This design was run with modified .lib files in place of the original ASAP7 PDK's. Gate delays, capacitances and power were changed (see the excerpt below), so these are not the results of the original ASAP7. The PDK's .lef, .gds and wire RC files are unchanged.

**src/rtl/dma_sched_pkg.sv**
```systemverilog
// Shared types and constants for the DMA burst scheduler.
package dma_sched_pkg;

  // Scheduler FSM states
  typedef enum logic [1:0] {
    IDLE  = 2'd0,
    GRANT = 2'd1,
    XFER  = 2'd2,
    DONE  = 2'd3
  } sched_state_e;

  // A length field value n describes n + LEN_BEAT_OFFSET beats
  localparam int unsigned LEN_BEAT_OFFSET = 1;

  // Index width for an n-entry set; never narrower than one bit
  function automatic int unsigned idx_w(input int unsigned n);
    return (n > 1) ? $clog2(n) : 1;
  endfunction

endpackage

```
**src/rtl/dma_rr_pick.sv**
```systemverilog
// Combinational round-robin picker: first requester at or above ptr, wrapping.
module dma_rr_pick
  import dma_sched_pkg::*;
#(
  parameter int unsigned CH_NUM = 4
) (
  input  logic [CH_NUM-1:0]        req,
  input  logic [idx_w(CH_NUM)-1:0] ptr,
  output logic [CH_NUM-1:0]        gnt_c,
  output logic [idx_w(CH_NUM)-1:0] idx_c,
  output logic                     vld_c
);

  localparam int unsigned IDX_W = idx_w(CH_NUM);

  int unsigned      cand;
  logic [IDX_W-1:0] cand_idx;

  // Scan channels starting at ptr; first hit wins
  always_comb begin
    gnt_c    = '0;
    idx_c    = '0;
    vld_c    = 1'b0;
    cand     = 0;
    cand_idx = '0;
    for (int unsigned i = 0; i < CH_NUM; i++) begin
      cand = 32'(ptr) + i;
      if (cand >= CH_NUM) begin
        cand = cand - CH_NUM;
      end
      cand_idx = IDX_W'(cand);
      if (!vld_c && req[cand_idx]) begin
        vld_c           = 1'b1;
        idx_c           = cand_idx;
        gnt_c[cand_idx] = 1'b1;
      end
    end
  end

endmodule

```
**src/rtl/dma_burst_scheduler.sv**
```systemverilog
// Round-robin burst scheduler feeding one shared transfer engine, with beat watchdog.
module dma_burst_scheduler
  import dma_sched_pkg::*;
#(
  parameter int unsigned CH_NUM  = 4,
  parameter int unsigned LEN_W   = 8,
  parameter int unsigned TIMEOUT = 256
) (
  input  logic                      clk_i,
  input  logic                      rst_i,
  input  logic                      enable_i,
  input  logic [CH_NUM-1:0]         ch_req_i,
  input  logic [CH_NUM*LEN_W-1:0]   ch_len_i,
  output logic [CH_NUM-1:0]         ch_ack_o,
  output logic [CH_NUM-1:0]         ch_done_o,
  output logic                      err_o,
  output logic                      eng_start_o,
  output logic [idx_w(CH_NUM)-1:0]  eng_ch_o,
  output logic [LEN_W-1:0]          eng_len_o,
  input  logic                      eng_beat_i,
  output logic                      busy_o
);

  localparam int unsigned IDX_W = idx_w(CH_NUM);
  localparam int unsigned WD_W  = idx_w(TIMEOUT);

  sched_state_e      state_q, state_d;
  logic [IDX_W-1:0]  ptr_q, ptr_d;
  logic [IDX_W-1:0]  ch_q, ch_d;
  logic [CH_NUM-1:0] gnt_q, gnt_d;
  logic [LEN_W-1:0]  len_q, len_d;
  logic [LEN_W-1:0]  cnt_q, cnt_d;
  logic [WD_W-1:0]   wd_q, wd_d;
  logic              err_flag_q, err_flag_d;

  logic [CH_NUM-1:0] pick_gnt;
  logic [IDX_W-1:0]  pick_idx;
  logic              pick_vld;
  logic [LEN_W-1:0]  pick_len;

  // Arbitration among pending channels
  dma_rr_pick #(
    .CH_NUM (CH_NUM)
  ) u_pick (
    .req   (ch_req_i),
    .ptr   (ptr_q),
    .gnt_c (pick_gnt),
    .idx_c (pick_idx),
    .vld_c (pick_vld)
  );

  // Length field of the winning channel
  always_comb begin
    pick_len = '0;
    for (int unsigned k = 0; k < CH_NUM; k++) begin
      if (pick_gnt[k]) begin
        pick_len = ch_len_i[k*LEN_W +: LEN_W];
      end
    end
  end

  // Next-state, beat counting and watchdog
  always_comb begin
    state_d    = state_q;
    ptr_d      = ptr_q;
    ch_d       = ch_q;
    gnt_d      = gnt_q;
    len_d      = len_q;
    cnt_d      = cnt_q;
    wd_d       = wd_q;
    err_flag_d = err_flag_q;
    case (state_q)
      IDLE: begin
        if (enable_i && pick_vld) begin
          ch_d       = pick_idx;
          gnt_d      = pick_gnt;
          len_d      = pick_len;
          ptr_d      = (pick_idx == IDX_W'(CH_NUM - 1)) ? '0 : pick_idx + IDX_W'(1);
          err_flag_d = 1'b0;
          state_d    = GRANT;
        end
      end
      GRANT: begin
        // Beats in this cycle are ignored; the engine only starts now
        cnt_d      = '0;
        wd_d       = '0;
        err_flag_d = 1'b0;
        state_d    = XFER;
      end
      XFER: begin
        if (eng_beat_i) begin
          wd_d = '0;
          if (cnt_q == len_q) begin
            state_d = DONE;
          end else begin
            cnt_d = cnt_q + LEN_W'(1);
          end
        end else if (wd_q == WD_W'(TIMEOUT - 1)) begin
          err_flag_d = 1'b1;
          state_d    = DONE;
        end else begin
          wd_d = wd_q + WD_W'(1);
        end
      end
      DONE: begin
        state_d = IDLE;
      end
      default: begin
        state_d = IDLE;
      end
    endcase
  end

  // State, datapath and registered pulse outputs
  always_ff @(posedge clk_i) begin
    if (rst_i) begin
      state_q     <= IDLE;
      ptr_q       <= '0;
      ch_q        <= '0;
      gnt_q       <= '0;
      len_q       <= '0;
      cnt_q       <= '0;
      wd_q        <= '0;
      err_flag_q  <= 1'b0;
      ch_ack_o    <= '0;
      ch_done_o   <= '0;
      err_o       <= 1'b0;
      eng_start_o <= 1'b0;
      busy_o      <= 1'b0;
    end else begin
      state_q     <= state_d;
      ptr_q       <= ptr_d;
      ch_q        <= ch_d;
      gnt_q       <= gnt_d;
      len_q       <= len_d;
      cnt_q       <= cnt_d;
      wd_q        <= wd_d;
      err_flag_q  <= err_flag_d;
      ch_ack_o    <= (state_d == GRANT) ? gnt_d : '0;
      ch_done_o   <= (state_d == DONE) ? gnt_d : '0;
      err_o       <= (state_d == DONE) && err_flag_d;
      eng_start_o <= (state_d == GRANT);
      busy_o      <= (state_d != IDLE);
    end
  end

  // Engine descriptor held from start to done
  assign eng_ch_o  = ch_q;
  assign eng_len_o = len_q;

endmodule
```
**config.mk**
```make
export PLATFORM = asap7
export DESIGN_NAME = dma_burst_scheduler
export DESIGN_NICKNAME = d
export VERILOG_FILES = /design/src/rtl/dma_sched_pkg.sv /design/src/rtl/dma_rr_pick.sv /design/src/rtl/dma_burst_scheduler.sv
export SDC_FILE = /design/constraint.sdc
export NUM_CORES = 1
export LEC_CHECK = 0
export BC_NLDM_LIB_FILES = /design/modified/asap7sc7p5t_AO_RVT_FF_nldm_211120.lib /design/modified/asap7sc7p5t_INVBUF_RVT_FF_nldm_220122.lib /design/modified/asap7sc7p5t_OA_RVT_FF_nldm_211120.lib /design/modified/asap7sc7p5t_SIMPLE_RVT_FF_nldm_211120.lib /design/modified/asap7sc7p5t_SEQ_RVT_FF_nldm_220123.lib
export BUFFER_PORTS_ARGS = -buffer_cell BUFx2_ASAP7_75t_R
export CAP_MARGIN = 20
export CORE_MARGIN = 1.2
export CORE_UTILIZATION = 50
export CORNER = BC
export CTS_CLUSTER_DIAMETER = 8
export CTS_CLUSTER_SIZE = 40
export DETAILED_ROUTE_END_ITERATION = 10
export PLACE_DENSITY = 0.77
export SYNTH_ARGS = -nofsm -noshare
export SYNTH_HDL_FRONTEND = slang
export SYNTH_SLANG_ARGS = --single-unit
```
**constraint.sdc**
```tcl
# times in ps, capacitances in fF
create_clock -name clk_i -period 140 [get_ports clk_i]
set_clock_uncertainty 20 [all_clocks]
set_input_delay 7 -clock clk_i [delete_from_list [all_inputs] [get_ports clk_i]]
set_output_delay 7 -clock clk_i [all_outputs]
set_load 2 [all_outputs]
```
**asap7_excerpts/config.mk**
```make
# From asap7/config.mk (excerpt)
# The design's config.mk overrides what is set with ?=.
export DONT_USE_CELLS          = *x1p*_ASAP7* *xp*_ASAP7*
export DONT_USE_CELLS          += SDF* ICG*
export MIN_ROUTING_LAYER       ?= M2
export MIN_CLK_ROUTING_LAYER   ?= M4
export MAX_ROUTING_LAYER       ?= M7
```
**asap7_excerpts/tech.lef**
```lef
# From asap7/lef/asap7_tech_1x_201209.lef (excerpt)
LAYER M1
  TYPE ROUTING ;
  DIRECTION VERTICAL ;
  PITCH 0.036 ;
  WIDTH 0.018 ;
END M1
LAYER M2
  TYPE ROUTING ;
  DIRECTION HORIZONTAL ;
  WIDTH 0.018 ;
  PITCH 0.045 0.036 ;
END M2
LAYER M3
  TYPE ROUTING ;
  DIRECTION VERTICAL ;
  PITCH 0.036 ;
  WIDTH 0.018 ;
END M3
LAYER M4
  TYPE ROUTING ;
  DIRECTION HORIZONTAL ;
  PITCH 0.048 ;
  WIDTH 0.024 ;
END M4
LAYER M5
  TYPE ROUTING ;
  DIRECTION VERTICAL ;
  PITCH 0.048 ;
  WIDTH 0.024 ;
END M5
LAYER M6
  TYPE ROUTING ;
  DIRECTION HORIZONTAL ;
  PITCH 0.064 ;
  WIDTH 0.032 ;
END M6
LAYER M7
  TYPE ROUTING ;
  DIRECTION VERTICAL ;
  PITCH 0.064 ;
  WIDTH 0.032 ;
  TYPE ROUTING ;
  DIRECTION VERTICAL ;
END M7
# From asap7/lef/asap7sc7p5t_28_R_1x_220121a.lef (excerpt)
SITE asap7sc7p5t
  CLASS CORE ;
  SIZE 0.054 BY 0.270 ;
END asap7sc7p5t
```
**asap7_excerpts/setRC.tcl**
```tcl
# From asap7/setRC.tcl (excerpt)
# kohm/um and fF/um, for estimates until the routed wires are extracted.
set_layer_rc -layer M2 -resistance 4.62311E-02 -capacitance 1.84542E-01
set_layer_rc -layer M3 -resistance 3.63251E-02 -capacitance 1.53955E-01
set_layer_rc -layer M4 -resistance 2.03083E-02 -capacitance 1.89434E-01
set_layer_rc -layer M5 -resistance 1.93005E-02 -capacitance 1.71593E-01
set_layer_rc -layer M6 -resistance 1.18619E-02 -capacitance 1.76146E-01
set_layer_rc -layer M7 -resistance 1.25311E-02 -capacitance 1.47030E-01
set_wire_rc -signal -resistance 3.23151E-02 -capacitance 1.73323E-01
set_wire_rc -clock -resistance 5.13971E-02 -capacitance 1.44549E-01
```
**asap7_excerpts/modified/cells.lib**
```liberty
/* modified .lib: these are not the original PDK's values */
/* Excerpt of the modified library that the flow read. It holds, for a selection of cell families,
   the type with the most instances after synthesis (run 1). It also covers part of the worst setup
   path after synthesis (run 1). Some of that path's arcs have their delay table, with only the
   index points near the path's slews and loads. Of an arc's conditions, only those that set its
   delay on the path are kept. Further tables are examples, with their first few index points only.
   Units and nominal conditions, the same in each file, are given once. Everything else is left out.
   */
/* /design/modified/asap7sc7p5t_AO_RVT_FF_nldm_211120.lib (modified) */
library (asap7sc7p5t_AO_RVT_FF_nldm_211120) {
  delay_model : table_lookup;
  capacitive_load_unit (1,ff);
  leakage_power_unit : "1pW";
  time_unit : "1ps";
  voltage_unit : "1V";
  nom_voltage : 0.77;
  lu_table_template (delay_template_7x7_x1) {
    variable_1 : input_net_transition;
    variable_2 : total_output_net_capacitance;
  }
  cell (AO21x1_ASAP7_75t_R) {
    area : 0.08748;
    leakage_power () {
      value : 94.3174;
    }
    pin (Y) {
      direction : output;
      function : "(A1 * A2) + (B)";
      timing () {
        related_pin : "A1";
        timing_sense : positive_unate;
        timing_type : combinational;
        cell_rise (delay_template_7x7_x1) {
          index_1 ("5, 10");
          index_2 ("0.72, 1.44, 2.88");
          values ( \
            "9.96746, 11.8062, 15.0998", \
            "10.6772, 12.519, 15.8081" \
          );
        }
      }
    }
    pin (A1) {
      direction : input;
      capacitance : 0.496006;
    }
    pin (A2) {
      direction : input;
      capacitance : 0.507338;
    }
    pin (B) {
      direction : input;
      capacitance : 0.50757;
    }
  }
}
/* /design/modified/asap7sc7p5t_INVBUF_RVT_FF_nldm_220122.lib (modified) */
library (asap7sc7p5t_INVBUF_RVT_FF_nldm_211120) {
  lu_table_template (delay_template_7x7_x1) {
    variable_1 : input_net_transition;
    variable_2 : total_output_net_capacitance;
  }
  power_lut_template (power_template_7x7_x1) {
    variable_1 : input_transition_time;
    variable_2 : total_output_net_capacitance;
  }
  cell (BUFx2_ASAP7_75t_R) {
    area : 0.0729;
    leakage_power () {
      value : 86.9786;
    }
    pin (Y) {
      direction : output;
      function : "A";
    }
    pin (A) {
      direction : input;
      capacitance : 0.369307;
    }
  }
  cell (BUFx3_ASAP7_75t_R) {
    area : 0.08748;
    pin (Y) {
      direction : output;
      function : "A";
      timing () {
        related_pin : "A";
        timing_sense : positive_unate;
        timing_type : combinational;
        cell_rise (delay_template_7x7_x1) {
          index_1 ("5, 10");
          index_2 ("1.44, 2.88");
          values ( \
            "7.53941, 8.62595", \
            "8.53307, 9.60544" \
          );
        }
      }
    }
    pin (A) {
      direction : input;
      capacitance : 0.443848;
    }
  }
  cell (INVx1_ASAP7_75t_R) {
    area : 0.04374;
    leakage_power () {
      value : 24.136;
    }
    pin (Y) {
      direction : output;
      function : "!A";
      internal_power () {
        related_pin : "A";
        rise_power (power_template_7x7_x1) {
          index_1 ("5, 10");
          index_2 ("0.72, 1.44");
          values ( \
            "0.110841, 0.114156", \
            "0.106721, 0.108716" \
          );
        }
      }
    }
    pin (A) {
      direction : input;
      capacitance : 0.663205;
    }
  }
  cell (INVx3_ASAP7_75t_R) {
    area : 0.0729;
    pin (Y) {
      direction : output;
      function : "!A";
      timing () {
        related_pin : "A";
        timing_sense : negative_unate;
        timing_type : combinational;
        cell_fall (delay_template_7x7_x1) {
          index_1 ("5, 10");
          index_2 ("1.44, 2.88, 5.76, 11.52");
          values ( \
            "2.95946, 3.86803, 5.5597, 8.92575", \
            "3.66239, 4.85516, 6.7492, 10.0762" \
          );
        }
      }
    }
    pin (A) {
      direction : input;
      capacitance : 1.90067;
    }
  }
}
/* /design/modified/asap7sc7p5t_OA_RVT_FF_nldm_211120.lib (modified) */
library (asap7sc7p5t_OA_RVT_FF_nldm_211120) {
  lu_table_template (delay_template_7x7_x1) {
    variable_1 : input_net_transition;
    variable_2 : total_output_net_capacitance;
  }
  power_lut_template (power_template_7x7_x1) {
    variable_1 : input_transition_time;
    variable_2 : total_output_net_capacitance;
  }
  cell (OA211x2_ASAP7_75t_R) {
    area : 0.11664;
    pin (Y) {
      direction : output;
      function : "(A1 * B * C) + (A2 * B * C)";
      timing () {
        related_pin : "B";
        timing_sense : positive_unate;
        timing_type : combinational;
        when : "(A1 * A2 * C)";
        cell_fall (delay_template_7x7_x1) {
          index_1 ("5, 10, 20");
          index_2 ("1.44, 2.88, 5.76");
          values ( \
            "14.3197, 15.9319, 18.4928", \
            "15.2065, 16.8169, 19.3837", \
            "16.958, 18.5707, 21.1385" \
          );
        }
      }
    }
    pin (A1) {
      direction : input;
      capacitance : 0.481638;
    }
    pin (A2) {
      direction : input;
      capacitance : 0.507673;
    }
    pin (B) {
      direction : input;
      capacitance : 0.388945;
    }
    pin (C) {
      direction : input;
      capacitance : 0.398062;
    }
  }
  cell (OA21x2_ASAP7_75t_R) {
    area : 0.10206;
    leakage_power () {
      value : 105.37;
    }
    pin (Y) {
      direction : output;
      function : "(A1 * B) + (A2 * B)";
      internal_power () {
        related_pin : "B";
        when : "(!A1 * A2)";
        rise_power (power_template_7x7_x1) {
          index_1 ("5, 10, 20");
          index_2 ("1.44, 2.88, 5.76");
          values ( \
            "0.234366, 0.245212, 0.257298", \
            "0.227998, 0.238124, 0.250852", \
            "0.222864, 0.23011, 0.234574" \
          );
        }
      }
    }
    pin (A1) {
      direction : input;
      capacitance : 0.550338;
    }
    pin (A2) {
      direction : input;
      capacitance : 0.577156;
    }
    pin (B) {
      direction : input;
      capacitance : 0.566326;
    }
  }
}
/* /design/modified/asap7sc7p5t_SIMPLE_RVT_FF_nldm_211120.lib (modified) */
library (asap7sc7p5t_SIMPLE_RVT_FF_nldm_250407) {
  lu_table_template (delay_template_7x7) {
    variable_1 : input_net_transition;
    variable_2 : total_output_net_capacitance;
  }
  cell (AND2x2_ASAP7_75t_R) {
    area : 0.08748;
    cell_leakage_power : 62.1449;
    leakage_power () {
      value : 62.1449;
    }
    pin (Y) {
      direction : output;
      function : "(A * B)";
    }
    pin (A) {
      direction : input;
      capacitance : 0.542906;
    }
    pin (B) {
      direction : input;
      capacitance : 0.553931;
    }
  }
  cell (AND5x1_ASAP7_75t_R) {
    area : 0.11664;
    pin (Y) {
      direction : output;
      function : "(A * B * C * D * E)";
      timing () {
        related_pin : "D";
        timing_sense : positive_unate;
        timing_type : combinational;
        cell_rise (delay_template_7x7) {
          index_1 ("10, 20");
          index_2 ("5.76, 11.52");
          values ( \
            "39.7513, 54.2504", \
            "40.9561, 55.4367" \
          );
        }
      }
    }
    pin (A) {
      direction : input;
      capacitance : 0.54315;
    }
    pin (B) {
      direction : input;
      capacitance : 0.500197;
    }
    pin (C) {
      direction : input;
      capacitance : 0.498841;
    }
    pin (D) {
      direction : input;
      capacitance : 0.498532;
    }
    pin (E) {
      direction : input;
      capacitance : 0.537989;
    }
  }
  cell (NAND2x1_ASAP7_75t_R) {
    area : 0.08748;
    cell_leakage_power : 96.3901;
    leakage_power () {
      value : 96.3901;
    }
    pin (Y) {
      direction : output;
      function : "(!A) + (!B)";
    }
    pin (A) {
      direction : input;
      capacitance : 1.01424;
    }
    pin (B) {
      direction : input;
      capacitance : 1.01572;
    }
  }
  cell (NAND2x2_ASAP7_75t_R) {
    area : 0.1458;
    pin (Y) {
      direction : output;
      function : "(!A) + (!B)";
      timing () {
        related_pin : "A";
        timing_sense : negative_unate;
        timing_type : combinational;
        cell_rise (delay_template_7x7) {
          index_1 ("10, 20, 40");
          index_2 ("2.88, 5.76");
          values ( \
            "9.67173, 13.0219", \
            "12.4567, 15.9519", \
            "16.5769, 21.1347" \
          );
        }
      }
    }
    pin (A) {
      direction : input;
      capacitance : 1.97314;
    }
    pin (B) {
      direction : input;
      capacitance : 2.08845;
    }
  }
  cell (NOR2x1_ASAP7_75t_R) {
    area : 0.08748;
    cell_leakage_power : 38.5332;
    leakage_power () {
      value : 38.5332;
    }
    pin (Y) {
      direction : output;
      function : "(!A * !B)";
      timing () {
        related_pin : "A";
        timing_sense : negative_unate;
        timing_type : combinational;
        cell_rise (delay_template_7x7) {
          index_1 ("5, 10");
          index_2 ("0.72, 1.44");
          values ( \
            "5.21697, 6.66946", \
            "6.15405, 7.6529" \
          );
        }
      }
    }
    pin (A) {
      direction : input;
      capacitance : 0.773502;
    }
    pin (B) {
      direction : input;
      capacitance : 0.783975;
    }
  }
  cell (OR2x2_ASAP7_75t_R) {
    area : 0.08748;
    pin (Y) {
      direction : output;
      function : "(A) + (B)";
      timing () {
        related_pin : "B";
        timing_sense : positive_unate;
        timing_type : combinational;
        cell_rise (delay_template_7x7) {
          index_1 ("5, 10");
          index_2 ("1.44, 2.88");
          values ( \
            "10.0072, 11.7462", \
            "11.1318, 12.8676" \
          );
        }
      }
    }
    pin (A) {
      direction : input;
      capacitance : 0.430589;
    }
    pin (B) {
      direction : input;
      capacitance : 0.429032;
    }
  }
  cell (OR3x1_ASAP7_75t_R) {
    area : 0.08748;
    cell_leakage_power : 66.9822;
    leakage_power () {
      value : 66.9822;
    }
    pin (Y) {
      direction : output;
      function : "(A) + (B) + (C)";
    }
    pin (A) {
      direction : input;
      capacitance : 0.490271;
    }
    pin (B) {
      direction : input;
      capacitance : 0.45989;
    }
    pin (C) {
      direction : input;
      capacitance : 0.484701;
    }
  }
  cell (XNOR2x2_ASAP7_75t_R) {
    area : 0.16038;
    cell_leakage_power : 219.198;
    leakage_power () {
      value : 219.198;
    }
    pin (Y) {
      direction : output;
      function : "(A * B) + (!A * !B)";
      timing () {
        related_pin : "A";
        timing_sense : non_unate;
        timing_type : combinational;
        cell_rise (delay_template_7x7) {
          index_1 ("5, 10, 20");
          index_2 ("1.44, 2.88, 5.76");
          values ( \
            "15.3441, 17.022, 20.0344", \
            "16.1991, 17.881, 20.8903", \
            "17.6955, 19.3753, 22.3924" \
          );
        }
      }
    }
    pin (A) {
      direction : input;
      capacitance : 1.02813;
    }
    pin (B) {
      direction : input;
      capacitance : 0.963623;
    }
  }
}
/* /design/modified/asap7sc7p5t_SEQ_RVT_FF_nldm_220123.lib (modified) */
library (asap7sc7p5t_SEQ_RVT_FF_nldm_220123) {
  lu_table_template (delay_template_7x7) {
    variable_1 : input_net_transition;
    variable_2 : total_output_net_capacitance;
  }
  power_lut_template (passive_power_template_7x1) {
    variable_1 : input_transition_time;
  }
  cell (DFFHQNx1_ASAP7_75t_R) {
    area : 0.2916;
    leakage_power () {
      value : 111.517;
    }
    pin (QN) {
      direction : output;
      function : "IQN";
      timing () {
        related_pin : "CLK";
        timing_sense : non_unate;
        timing_type : rising_edge;
        cell_rise (delay_template_7x7) {
          index_1 ("5, 10");
          index_2 ("0.72, 1.44, 2.88");
          values ( \
            "18.2276, 20.0265, 22.9678", \
            "19.077, 20.8544, 23.799" \
          );
        }
      }
    }
    pin (CLK) {
      direction : input;
      capacitance : 0.454149;
      internal_power () {
        when : "(!D * !QN)";
        fall_power (passive_power_template_7x1) {
          index_1 ("5, 10, 20");
          values ( \
            "0.722639, 0.716806, 0.711614" \
          );
        }
      }
    }
    pin (D) {
      direction : input;
      capacitance : 0.540574;
    }
    ff (IQN,IQNN) {
      clocked_on : "CLK";
      next_state : "!D";
    }
  }
}
```
Results with the modified .lib:
The excerpt's cells in the synthesized netlist (run 1)
- cells by type (library cell ; number ; area (µm²)):
    DFFHQNx1 ; 46 ; 13.414
    INVx1 ; 41 ; 1.793
    AO21x1 ; 20 ; 1.750
    AND2x2 ; 19 ; 1.662
    OA21x2 ; 18 ; 1.837
    OA211x2 ; 15 ; 1.750
    NOR2x1 ; 14 ; 1.225
    NAND2x1 ; 11 ; 0.962
    BUFx2 ; 10 ; 0.729
    XNOR2x2 ; 8 ; 1.283
    OR3x1 ; 8 ; 0.700
    OR2x2 ; 5 ; 0.437
    AND5x1 ; 3 ; 0.350
    NAND2x2 ; 2 ; 0.292
    BUFx3 ; 2 ; 0.175
    INVx3 ; 1 ; 0.073
    other types (22) ; 65 ; 8.792
    total ; 288 ; 37.223

Worst setup path after synthesis (run 1), arc by arc
OpenSTA, ideal clock, no wires.
- path kind: register -> register
- launch clock arrival: 0.0 ps
- arc by arc (library cell ; timing arc ; edge in and out ; slew at the input (ps) ; output load (fF) ; arc delay (ps)):
    DFFHQNx1 ; CLK to QN ; rise to rise ; 0.0 ; 0.85 ; 17.7
    BUFx6f ; A to Y ; rise to rise ; 7.3 ; 5.44 ; 8.7
    INVx3 ; A to Y ; rise to fall ; 5.7 ; 3.11 ; 4.1
    OA211x2 ; B to Y ; fall to fall ; 5.1 ; 0.95 ; 13.8
    AND5x2 ; E to Y ; fall to fall ; 5.6 ; 4.01 ; 22.4
    NAND2x2 ; A to Y ; fall to rise ; 13.3 ; 4.48 ; 12.5
    AND5x1 ; D to Y ; rise to rise ; 16.6 ; 0.43 ; 27.1
    OR2x2 ; B to Y ; rise to rise ; 9.8 ; 0.44 ; 9.9
    BUFx3 ; A to Y ; rise to rise ; 3.8 ; 0.54 ; 6.6
- arrival: 122.8 ps
- data required time: 112.1 ps
- setup slack: -10.8 ps

Results with the modified .lib:
==> results of run 1 <==
==> critical path, delay by kind of cell, from the launching register on <==
kind            cells  cell delay [ps]
flops               1               22
compound gates      2               20
simple gates        4               77
==> synthesized netlist by cell type <==
master     n  area [um^2]
DFFHQNx1  46         13.4
INVx1     41         1.79
AO21x1    20         1.75
AND2x2    19         1.66
OA21x2    18         1.84
AO221x1   16         2.33
OA211x2   15         1.75
NOR2x1    14         1.22
NAND2x1   11        0.962
BUFx2     10        0.729
OR3x1      8        0.700
XNOR2x2    8         1.28
AND3x1     7        0.612
BUFx6f     7         1.02
AOI21x1    6        0.700
OR4x1      6        0.612
OR2x2      5        0.437
AND5x1     3        0.350
AOI211x1   3        0.525
BUFx4f     3        0.350
BUFx3      2        0.175
NAND2x2    2        0.292
OAI21x1    2        0.233
XOR2x2     2        0.321
AND2x4     1        0.146
AND3x2     1        0.102
AND5x2     1        0.292
AO221x2    1        0.160
AO22x1     1        0.131
AO33x2     1        0.146
AOI221x1   1        0.204
AOI22x1    1        0.146
INVx3      1       0.0729
OA222x2    1        0.175
OA31x2     1        0.219
OR2x4      1        0.117
OR3x4      1        0.131
OR5x1      1        0.117
==> registers in the layout (all words and copies together), names as in the netlist <==
name         cells
cnt_q            8
gnt_q            4
state_q          2
eng_start_o      1
busy_o           1
ptr_q            2
err_flag_q       1
eng_len_o        8
ch_done_o        4
eng_ch_o         2
ch_ack_o         4
err_o            1
wd_q             8
==> logic make-up (layout without fill, tap and decap cells) <==
kind of cell / after synthesis / after routing / share of synthesized area, %
buf+inv: 64 / 199 / 11.1
compound gates: 87 / 87 / 27.7
flops: 46 / 46 / 36.0
simple gates: 81 / 82 / 20.8
xor+xnor: 10 / 10 / 4.31
==> layer usage <==
metal / part of all wire, % / track usage (%) / vias up / routed length [um]
M1: - / - / 1264 / -
M2: 34 / 17.0 / 1666 / 298
M3: 50 / 19.3 / 208 / 435
M4: 9.0 / 2.68 / 45 / 78
M5: 5.9 / 3.52 / 0 / 51
M6: 0 / 0 / 0 / 0
M7: 0 / 0 / - / 0
==> power by group through the flow <==
stage                     sequential (mW)  clock, mW  combinational, mW
after floorplan                     0.559          0              0.241
after global placement              0.565          0              0.311
after detailed placement            0.566          0              0.313
after CTS                           0.548      0.194              0.346
after global routing                0.549      0.206              0.366
final                               0.548      0.192              0.352
==> final timing paths <==
path	endpoint	cells after the start
setup reg to reg	wd_q[1]	6
setup / recovery	wd_q[1]	6
hold / removal	gnt_q[0]	5
hold reg to reg	eng_ch_o[1]	2
==> final cells by class <==
cell class                 instances  area [um^2]
multi-input combinational        179         20.3
clock inverter                     3        0.190
timing repair buffer             149         13.6
inverter                          42         1.90
clock buffer                       5        0.365
fill                             330         20.3
sequential                        46         13.4
tap                               62         1.81
==> repair_timing <==
action / CTS / global route
setup buffers: 3 / 4
pin swaps: 8 / 12
gates resized for setup: 3 / 5
hold endpoints to repair: 43 / 0
endpoints found under the setup margin: 18 / 18
gates cloned: 1 / 0
hold buffers: 52 / 0
==> through the flow <==
stage                     hold slack [ps]  power (mW)
after floorplan                     -2.52       0.800
after global placement               2.90       0.876
after detailed placement             3.18       0.878
after CTS                          0.0331        1.09
after global routing                0.336        1.12
final                               0.838        1.09
==> impl_results.md, run 1 <==
- Status: complete, but fails checks
- Failing checks: negative setup slack
- Util after Layout: a little under three quarters
- Hold Path Origin: ch_req_i[3]
- CTS tree: done
- Setup-failing EPs final: 7
- # port buffers: 60
- FMAX: roughly 7 GHz
- Drt first pass iters: 4
- Crit Path Category: reg -> reg
- PwrDens: ~21000 nW/um^2
- Placeable Area: between 70 and 80 um^2
- Crit path from: wd_q[4]
- Clock Tree Root: BUFx2
- Site Rows: 31
- Largest net degree at the start of global routing: 16
- Mapped Avg Cell Area: around 0.13 um^2
- # diodes: 0
- Design area: 51.6 um^2
- Share of layout cells above drive strength 1: 57.5%
- Crit share post-route: 102%
- CTS Buffer Depth: 2
- I/O pin cnt: between 60 and 70
- Drt drc: 0
- GRT Overall Usage: roughly 8.8%
- Setup TNS: -14.9 ps
- Wire per inst: about 1.8 um
- Static leakage power: 33.8 nW
- Clock Latency Late Sink: 24 ps
- Cells along the critical path: OR5x1, OR2x2, OR4x1, AND2x4, AO21x1, AOI21x1
- Starting DRC count in detailed routing: between 100 and 150
- CTS buffer count: 5
- GP Congestion: approximately 0.55
- Gr ovfl total: 0
- Sw frac: between 20% and 30%
- CP max stage cell: OR5x1
- Worst Tran Pin Value: 23.2 ps
- Worst EP arrival: about 140 ps
- Largest stage delay, worst path: approximately 28 ps
- Slew HR: around 93%
- Most frequent cells in the layout: BUFx2, DFFHQNx1, INVx1
- Synth-to-Final Area Change: 38.6%
- Post-synth cell types: 38
- CTS Sinks: 46
- Clk network pwr share: approximately 18%
- Setup repair after global routing missed its margin: yes
- First-pass GRT wire length: between 1000 and 1500 um
- Net count after synthesis: between 300 and 400
- Avg Vias per Cell: ~6.5
- Final std cells w/o fill: 486
- Syn Std Cell Area: roughly 37 um^2
- Initial core utilization: approximately 52%
- Pre-CTS WS: -6.16 ps
- Worst Hold Class: in -> reg
- Net switching power: roughly 0.32 mW
- CTS clk-pin slew, worst paths: roughly 19 ps
- Peak supply drop: ~0.0066 V
- Post-DRT Antenna Nets: 0
- Hold Vio Cnt, Final: 0
- Worst R2R Setup Slack: -3 ps
- Final WS setup: -3.35 ps
- Die Wd: ~11 um
- Minimum clock period after layout: between 100 and 150 ps
- Crit end category: flip-flop
- Pins Over Slew Limit: 0
- CP required: 141 ps
- DR vias: ~3200
- Max-cap viol count: 0
- Sequential share of the synthesized area: approximately 36%
- Most common cell after layout, fill and taps aside: BUFx2
- H-tree Lvls: 2
- Vias in the first global route: 3088
- Cell internal pwr: ~0.78 mW
- Combinational fraction of design power: between 30% and 40%
- Mapped Cells: 288
- Total Nets Final: roughly 460
- CP Max Fanout: 6
- Placed instance area: 45.7 um^2
- Routed wire length: approximately 860 um
- Worst R2R Start: wd_q[4]
- Sequential power share: between 50% and 60%
- HPWL Detailed: just under 600 um
- Placed cell count: approximately 420
- Seq cells post-synth: 46
- Die H: ~11 um
- DIE AREA: about 120 um^2
- Worst setup SP type: flip-flop
- YS warnings: 1
No activity file was read; power rests on OpenSTA's default activity.
==> inputs of run 2 (changes only) <==
CORE_UTILIZATION = 45   (was 50)
PLACE_DENSITY = 0.7   (was 0.77)
Results with the modified .lib:
==> run 2 against run 1 <==
The flow still finishes with violations (negative setup slack). Critical path type unchanged. Sequential power barely moved. Combinational power is essentially flat. Fmax rose by 1.1%. Worst hold slack got worse by 0.25 ps. Critical endpoint is now ch_done_o[0].
==> impl_results.md, run 2 (same netlist as run 1, synthesis figures left out) <==
- Crit share post-route: 101% (was 102%)
- Max-cap viol count: 0 (unchanged)
- Placeable Area: 80.4 um^2 (was 71.9 um^2)
- Final WS setup: -1.74 ps (was -3.35 ps)
- Storage cell area: 13.5 um^2 (was 13.4 um^2)
- Starting DRC count in detailed routing: 100 (was 111)
- Fillers: 426 (was 330)
- Static leakage power: 33.2 nW (was 33.8 nW)
- Util after Layout: 63.7% (was 71.8%)
- Largest net degree at the start of global routing: 21 (was 16)
- Clock Latency Late Sink: 25 ps (was 24 ps)
- Die Wd: 11.5 um (was 11.0 um)
- # diodes: 0 (unchanged)
- Synth-to-Final Area Change: 37.6% (was 38.6%)
- Setup-failing EPs final: 5 (was 7)
- HPWL Detailed: 600 um (was 591 um)
- Total power: 1.09 mW (about the same)
- Cells along the critical path: AOI22x1, AND5x2, AO33x2, AND2x2 (was OR5x1, OR2x2, OR4x1, AND2x4, AO21x1, AOI21x1)
- Drt drc: 0 (unchanged)
- PwrDens: 21400 nW/um^2 (was 21200 nW/um^2)
- Failing checks: negative setup slack (unchanged)
- Minimum clock period after layout: 142 ps (was 143 ps)
- GP Congestion: 0.586 (was 0.555)
- H-tree Lvls: 2 (unchanged)
- CTS clk-pin slew, worst paths: 21 ps (was 19 ps)
- Die H: 11.5 um (was 11.0 um)
- Wire per inst: 1.71 um (was 1.78 um)
- GRT Overall Usage: 7.63% (was 8.78%)
- Worst Tran Pin Value: 31.5 ps (was 23.2 ps)
- Area of the multi-input gates: 20.0 um^2 (was 20.3 um^2)
- Vias in the first global route: 2974 (was 3088)
- CTS Buffer Depth: 2 (unchanged)
- Design area: 51.2 um^2 (was 51.6 um^2)
- Setup repair after global routing missed its margin: yes (unchanged)
- Worst Path Buf+Inv: 0 (unchanged)
- Pins Over Slew Limit: 0 (unchanged)
- DIE AREA: 132 um^2 (was 122 um^2)
- Initial core utilization: 46.3% (was 51.8%)
- Worst R2R Start: cnt_q[3] (was wd_q[4])
- Worst Hold Class: in -> reg (unchanged)
- CTS tree: done (unchanged)
- Crit path from: cnt_q[3] (was wd_q[4])
- Placed instance area: 45.6 um^2 (was 45.7 um^2)
- Total Nets Final: 461 (was 463)
- FMAX: 7.06 GHz (was 6.98 GHz)
- Most frequent cells in the layout: BUFx2, DFFHQNx1, INVx1 (unchanged)
- CP Max Fanout: 6 (unchanged)
- I/O pin cnt: 61 (unchanged)
- Routed wire length: 833 um (was 864 um)
- CTS Sinks: 46 (unchanged)
- Peak supply drop: 0.00644 V (was 0.00662 V)
- # port buffers: 60 (unchanged)
- Post-DRT Antenna Nets: 0 (unchanged)
- Worst EP arrival: 142 ps (was 144 ps)
- Drt first pass iters: 4 (unchanged)
- Hold Path Origin: ch_req_i[3] (unchanged)
- First-pass GRT wire length: 1330 um (was 1390 um)
- Most common cell after layout, fill and taps aside: BUFx2 (unchanged)
- Avg Vias per Cell: 6.37 (was 6.55)
- Cell family with most CP delay: simple AND/OR/NAND/NOR gates (unchanged)
- Hold Vio Cnt, Final: 0 (unchanged)
- CTS buffer count: 5 (unchanged)
- CP max stage cell: AND5x2 (was OR5x1)
- Status: complete, but fails checks (unchanged)
- CP required: 140 ps (was 141 ps)
- Gr ovfl total: 0 (unchanged)
- Slew HR: 90.2% (was 92.8%)
- Worst setup SP type: flip-flop (unchanged)
- Crit Path Category: reg -> reg (unchanged)
- Crit end category: flip-flop (unchanged)
- DR vias: 3108 (was 3183)
- Site Rows: 33 (was 31)
- Clock Tree Root: BUFx2 (unchanged)
- Share of layout cells above drive strength 1: 57.3% (was 57.5%)
- Largest stage delay, worst path: 32 ps (was 28 ps)
[run 2: changes by cell type in the layout (fill, tap and decap cells not counted), sizes merged]
| cell | delta |
|---|---|
| NAND2 | -1 |
| BUF | -1 |
[run 2: area by class of cell]
| cell class | count | area share (%) |
|---|---|---|
| repair buffers | 148 | 26.2 |
| inverters | 42 | 3.67 |
| clock inverters | 3 | 0.370 |
| clock buffers | 5 | 0.712 |
| flip-flops and latches | 46 | 26.3 |
| well taps | 66 | 3.76 |
| multi-input cells | 178 | 39.0 |
[run 2: worst min-delay path, stage by stage]
cell    delay [ps]
BUFx2            7
BUFx6f           7
NOR2x1           5
OA21x2          12
AND2x2          14
[run 2: worst paths after layout]
check	to	slack, ps	depth (start not counted)
min	ch_ack_o[0]	0.6	5
max reg2reg	ch_done_o[0]	-2	4
max	ch_done_o[0]	-2	4
min reg2reg	gnt_q[1]	6	2
[run 2: what timing repair did]
| action | 4_1_cts | 5_1_grt |
|---|---|---|
| hold buffers | 51 | 1 |
| setup endpoints to repair | 21 | 15 |
| hold endpoints to repair | 37 | 1 |
| cloned | 0 | 0 |
| setup buffers | 3 | 3 |
| pin swaps | 2 | 10 |
| gates resized for setup | 3 | 4 |
[run 2: routing by layer]
metal / wire, um / GRT usage, %
M6: 0 / 0
M7: 0 / 0
M5: 70 / 4.66
M2: 308 / 15.9
M4: 57 / 2.18
M3: 397 / 14.7
[run 2: through the flow]
| stage | setup TNS (ps) | worst slack (ps) | hold WS, ps | std cells |
|---|---|---|---|---|
| after global placement | -23.8 | -3.03 | 2.77 | 422 |
| after detailed placement | -45.3 | -3.99 | 2.72 | 422 |
| after CTS | 0 | 0.0729 | 0.0223 | 484 |
| after floorplan | -32.5 | -4.43 | -2.52 | 288 |
| final | -4.16 | -1.74 | 0.587 | 488 |
| after global routing | -30.8 | -4.41 | 0.262 | 488 |
[run 2: where the power goes]
| part | switching (mW) | total (mW) | internal, mW |
|---|---|---|---|
| Clock | 0.149 | 0.195 | 0.0462 |
| Sequential | 0.0193 | 0.549 | 0.530 |
| Combinational | 0.146 | 0.350 | 0.203 |
==> inputs of run 3 (changes only) <==
ABC_AREA = 1   (was default)
PLACE_DENSITY = 0.69   (was 0.7)
Results with the modified .lib:
==> run 3 against run 2 <==
Final cell count is 60% higher. Global-route usage increased by 2.3 points. Fmax decreased by 13%. First-iteration DRC count decreased by 65%. Cell area up 54%. Flip-flop and latch count unchanged. Via count rose by 44%. Wire length grew 61%. Setup slack worse by 21 ps. Combinational power rose to 4.6 times the previous value. Total power is 120% higher. Highest routed layer unchanged. The flow finishes with violations (negative hold slack, negative setup slack).
==> impl_results.md, run 3 <==
- Status: complete, but fails checks (unchanged)
- Failing checks: negative hold slack, negative setup slack (was negative setup slack)
- Worst setup SP type: flip-flop (unchanged)
- Min-Delay Endpoint: ch_ack_o[0] (unchanged)
- Post-DRT Antenna Nets: 0 (unchanged)
- Worst R2R Setup Slack: -22 ps (was -2 ps)
- Util after Layout: 76.3% (was 63.7%)
- WHS Path Cells: 7 (was 5)
- Placeable Area: 103 um^2 (was 80.4 um^2)
- Minimum clock period after layout: 162 ps (was 142 ps)
- YS warnings: 1 (unchanged)
- Design area: 78.6 um^2 (was 51.2 um^2)
- Vias in the first global route: 4499 (was 2974)
- Mapped Cells: 440 (was 288)
- GRT Overall Usage: 9.95% (was 7.63%)
- Routed wire length: 1340 um (was 833 um)
- Hold Path Origin: ch_req_i[0] (was ch_req_i[3])
- Syn Std Cell Area: 48.7 um^2 (was 37.2 um^2)
- Worst Hold Class: in -> reg (unchanged)
- Drt first pass iters: 4 (unchanged)
- Fillers: 431 (was 426)
- GP Congestion: 0.551 (was 0.586)
- Slew HR: 87.3% (was 90.2%)
- # port buffers: 60 (unchanged)
- Gr ovfl total: 0 (unchanged)
- Setup repair after global routing missed its margin: yes (unchanged)
- CTS Buffer Depth: 2 (unchanged)
- Crit end category: flip-flop (unchanged)
- Clock Tree Root: BUFx2 (unchanged)
- Post-synth top flop: DFFHQNx1 (unchanged)
- Area of the multi-input gates: 29.4 um^2 (was 20.0 um^2)
- Synth top area cells: DFFHQNx1, OAI21x1, NOR2x1 (was DFFHQNx1, AO221x1, OA21x2)
- CP required: 142 ps (was 140 ps)
- Synth area leader: DFFHQNx1 (unchanged)
- Net count after synthesis: 480 (was 328)
- Synth-to-Final Area Change: 61.3% (was 37.6%)
- FMAX: 6.16 GHz (was 7.06 GHz)
- Peak supply drop: 0.0115 V (was 0.00644 V)
- Hold_ws: -0.259 ps (was 0.587 ps)
- Largest net degree at the start of global routing: 17 (was 21)
- Initial core utilization: 47.3% (was 46.3%)
- Setup TNS: -443 ps (was -4.16 ps)
- Storage cell area: 13.4 um^2 (was 13.5 um^2)
- M3 wire length: 693 um (was 397 um)
- Most Crowded Layer GR: M3 (was M2)
- Static leakage power: 53.7 nW (was 33.2 nW)
- Crit share post-route: 116% (was 101%)
- CTS buffer count: 5 (unchanged)
- Worst Tran Pin Value: 40.6 ps (was 31.5 ps)
- DIE AREA: 164 um^2 (was 132 um^2)
- Die Wd: 12.8 um (was 11.5 um)
- CP Max Fanout: 7 (was 6)
- Share of layout cells above drive strength 1: 52.8% (was 57.3%)
- H-tree Lvls: 2 (unchanged)
- Sequential share of the synthesized area: 27.5% (was 36.0%)
- Wire per inst: 1.71 um (about the same)
- Top cell types by occurrence after synthesis: INVx1, OAI21x1, NOR2x1 (was DFFHQNx1, INVx1, AO21x1)
- Clock Latency Late Sink: 26 ps (was 25 ps)
- Placed instance area: 64.9 um^2 (was 45.6 um^2)
- Site Rows: 37 (was 33)
- Yosys top cell area share: 27.5% (was 36.0%)
- CTS tree: done (unchanged)
- WL M2: 452 um (was 308 um)
- Pins Over Slew Limit: 0 (unchanged)
- Placed cell count: 633 (was 422)
- Crit Path Category: reg -> reg (unchanged)
- Worst R2R Start: ptr_q[0] (was cnt_q[3])
- Die H: 12.8 um (was 11.5 um)
- Total length of routed M4 wires: 117 um (was 57 um)
- Cell with the most instances after synthesis: INVx1 (was DFFHQNx1)
- Hold Vio Cnt, Final: 1 (was 0)
- Post-synth cell types: 36 (was 38)
- Drt drc: 0 (unchanged)
- Worst EP arrival: 164 ps (was 142 ps)
- Max-cap viol count: 0 (unchanged)
- CTS clk-pin slew, worst paths: 21 ps (about the same)
- PwrDens: 31100 nW/um^2 (was 21400 nW/um^2)
- Starting DRC count in detailed routing: 35 (was 100)
- Most frequent cells in the layout: BUFx2, INVx1, BUFx6f (was BUFx2, DFFHQNx1, INVx1)
- Seq cells post-synth: 46 (unchanged)
- GR Util M4: 3.24% (was 2.18%)
- HPWL Detailed: 792 um (was 600 um)
- Avg Vias per Cell: 5.72 (was 6.37)
- Post-synthesis async set-or-reset flop share: 0% (unchanged)
- Final WS setup: -22.4 ps (was -1.74 ps)
- Final std cells w/o fill: 782 (was 488)
- DR vias: 4472 (was 3108)
- Mapped Avg Cell Area: 0.111 um^2 (was 0.129 um^2)
- # diodes: 0 (unchanged)
- I/O pin cnt: 61 (unchanged)
- Setup-failing EPs final: 29 (was 5)
- First-pass GRT wire length: 2110 um (was 1330 um)
- Total Nets Final: 747 (was 461)
- Worst reg2reg path endpoint: ch_ack_o[2] (was ch_done_o[0])
- CTS Sinks: 46 (unchanged)
- Most common cell after layout, fill and taps aside: BUFx2 (unchanged)
- GRT M3 Usage: 21.7% (was 14.7%)
- M2 usage: 19.6% (was 15.9%)
- Reg2Reg Depth: 14 (was 4)
==> run 3: cell count changes in the layout (fill, tap and decap cells not counted), moves of 17 or more <==
| cell | change |
|---|---|
| INVx1 | +74 |
| OAI21x1 | +70 |
| BUFx2 | +68 |
| BUFx6f | +55 |
| NOR2x1 | +34 |
| NOR2x2 | +23 |
| AND2x2 | -17 |
==> run 3: per-layer routing <==
layer / vias up / share of wire (%)
M1: 1850 / -
M2: 2308 / 34
M3: 247 / 52
M4: 67 / 8.7
M5: 0 / 5.6
M6: 0 / 0
M7: - / 0
==> run 3: critical path, stage by stage, from the launching register on <==
cell and delay (ps):
DFFHQNx1 21, BUFx6f 10, BUFx6f 8, NOR2x2 6, NOR2x2 6, NOR2x2 7, OAI21x1 9, NOR2x2 8
BUFx6f 8, OAI21x1 7, BUFx6f 9, NAND3x2 6, BUFx6f 8, NOR2x2 8, AND2x4 13
==> run 3: cells by family (layout without fill, tap and decap cells) <==
logic type,after synthesis,count (layout),share of synthesized area [%]
flops,46,46,27.5
buf+inv,143,411,15.4
simple gates,124,124,26.5
compound gates,118,118,27.6
xor+xnor,9,9,2.99
==> run 3: where the power goes <==
group | internal (mW) | switching [mW] | total, mW | leakage [nW]
clock | 0.0510 | 0.167 | 0.218 | 0.374
combinational | 0.822 | 0.797 | 1.62 | 47.7
sequential | 0.577 | 0.0267 | 0.604 | 5.60
==> run 3: worst max-delay path by stage <==
stage | start | end
after global routing | ptr_q[0] | eng_len_o[0]
after global placement | ptr_q[0] | eng_len_o[7]
final | ptr_q[0] | ch_ack_o[2]
after floorplan | ptr_q[0] | ch_ack_o[2]
after CTS | ptr_q[0] | eng_len_o[7]
after detailed placement | ptr_q[0] | eng_len_o[2]
==> run 3: timing repair <==
action / 4_1_cts / 5_1_grt
pin swaps: 17 / 27
endpoints found under the hold margin: 45 / 0
setup buffers: 7 / 13
cloned: 1 / 1
hold buffers: 120 / 0
gates resized for setup: 11 / 13
endpoints found under the setup margin: 32 / 39
==> run 3: through the flow <==
stage,worst slack (ps),power (mW)
2_1_floorplan,-21.4,1.53
3_3_place_gp,-16.2,1.98
3_5_place_dp,-18.5,1.99
4_1_cts,-16.3,2.32
5_1_grt,-27.8,2.52
6_report,-22.4,2.44
==> run 3: layout make-up <==
cell class	instances	share of cell area (%)
flip-flops and latches	46	17.1
well taps	74	2.75
repair buffers	273	34.2
inverters	130	7.68
clock inverters	3	0.352
multi-input cells	251	37.4
clock buffers	5	0.464
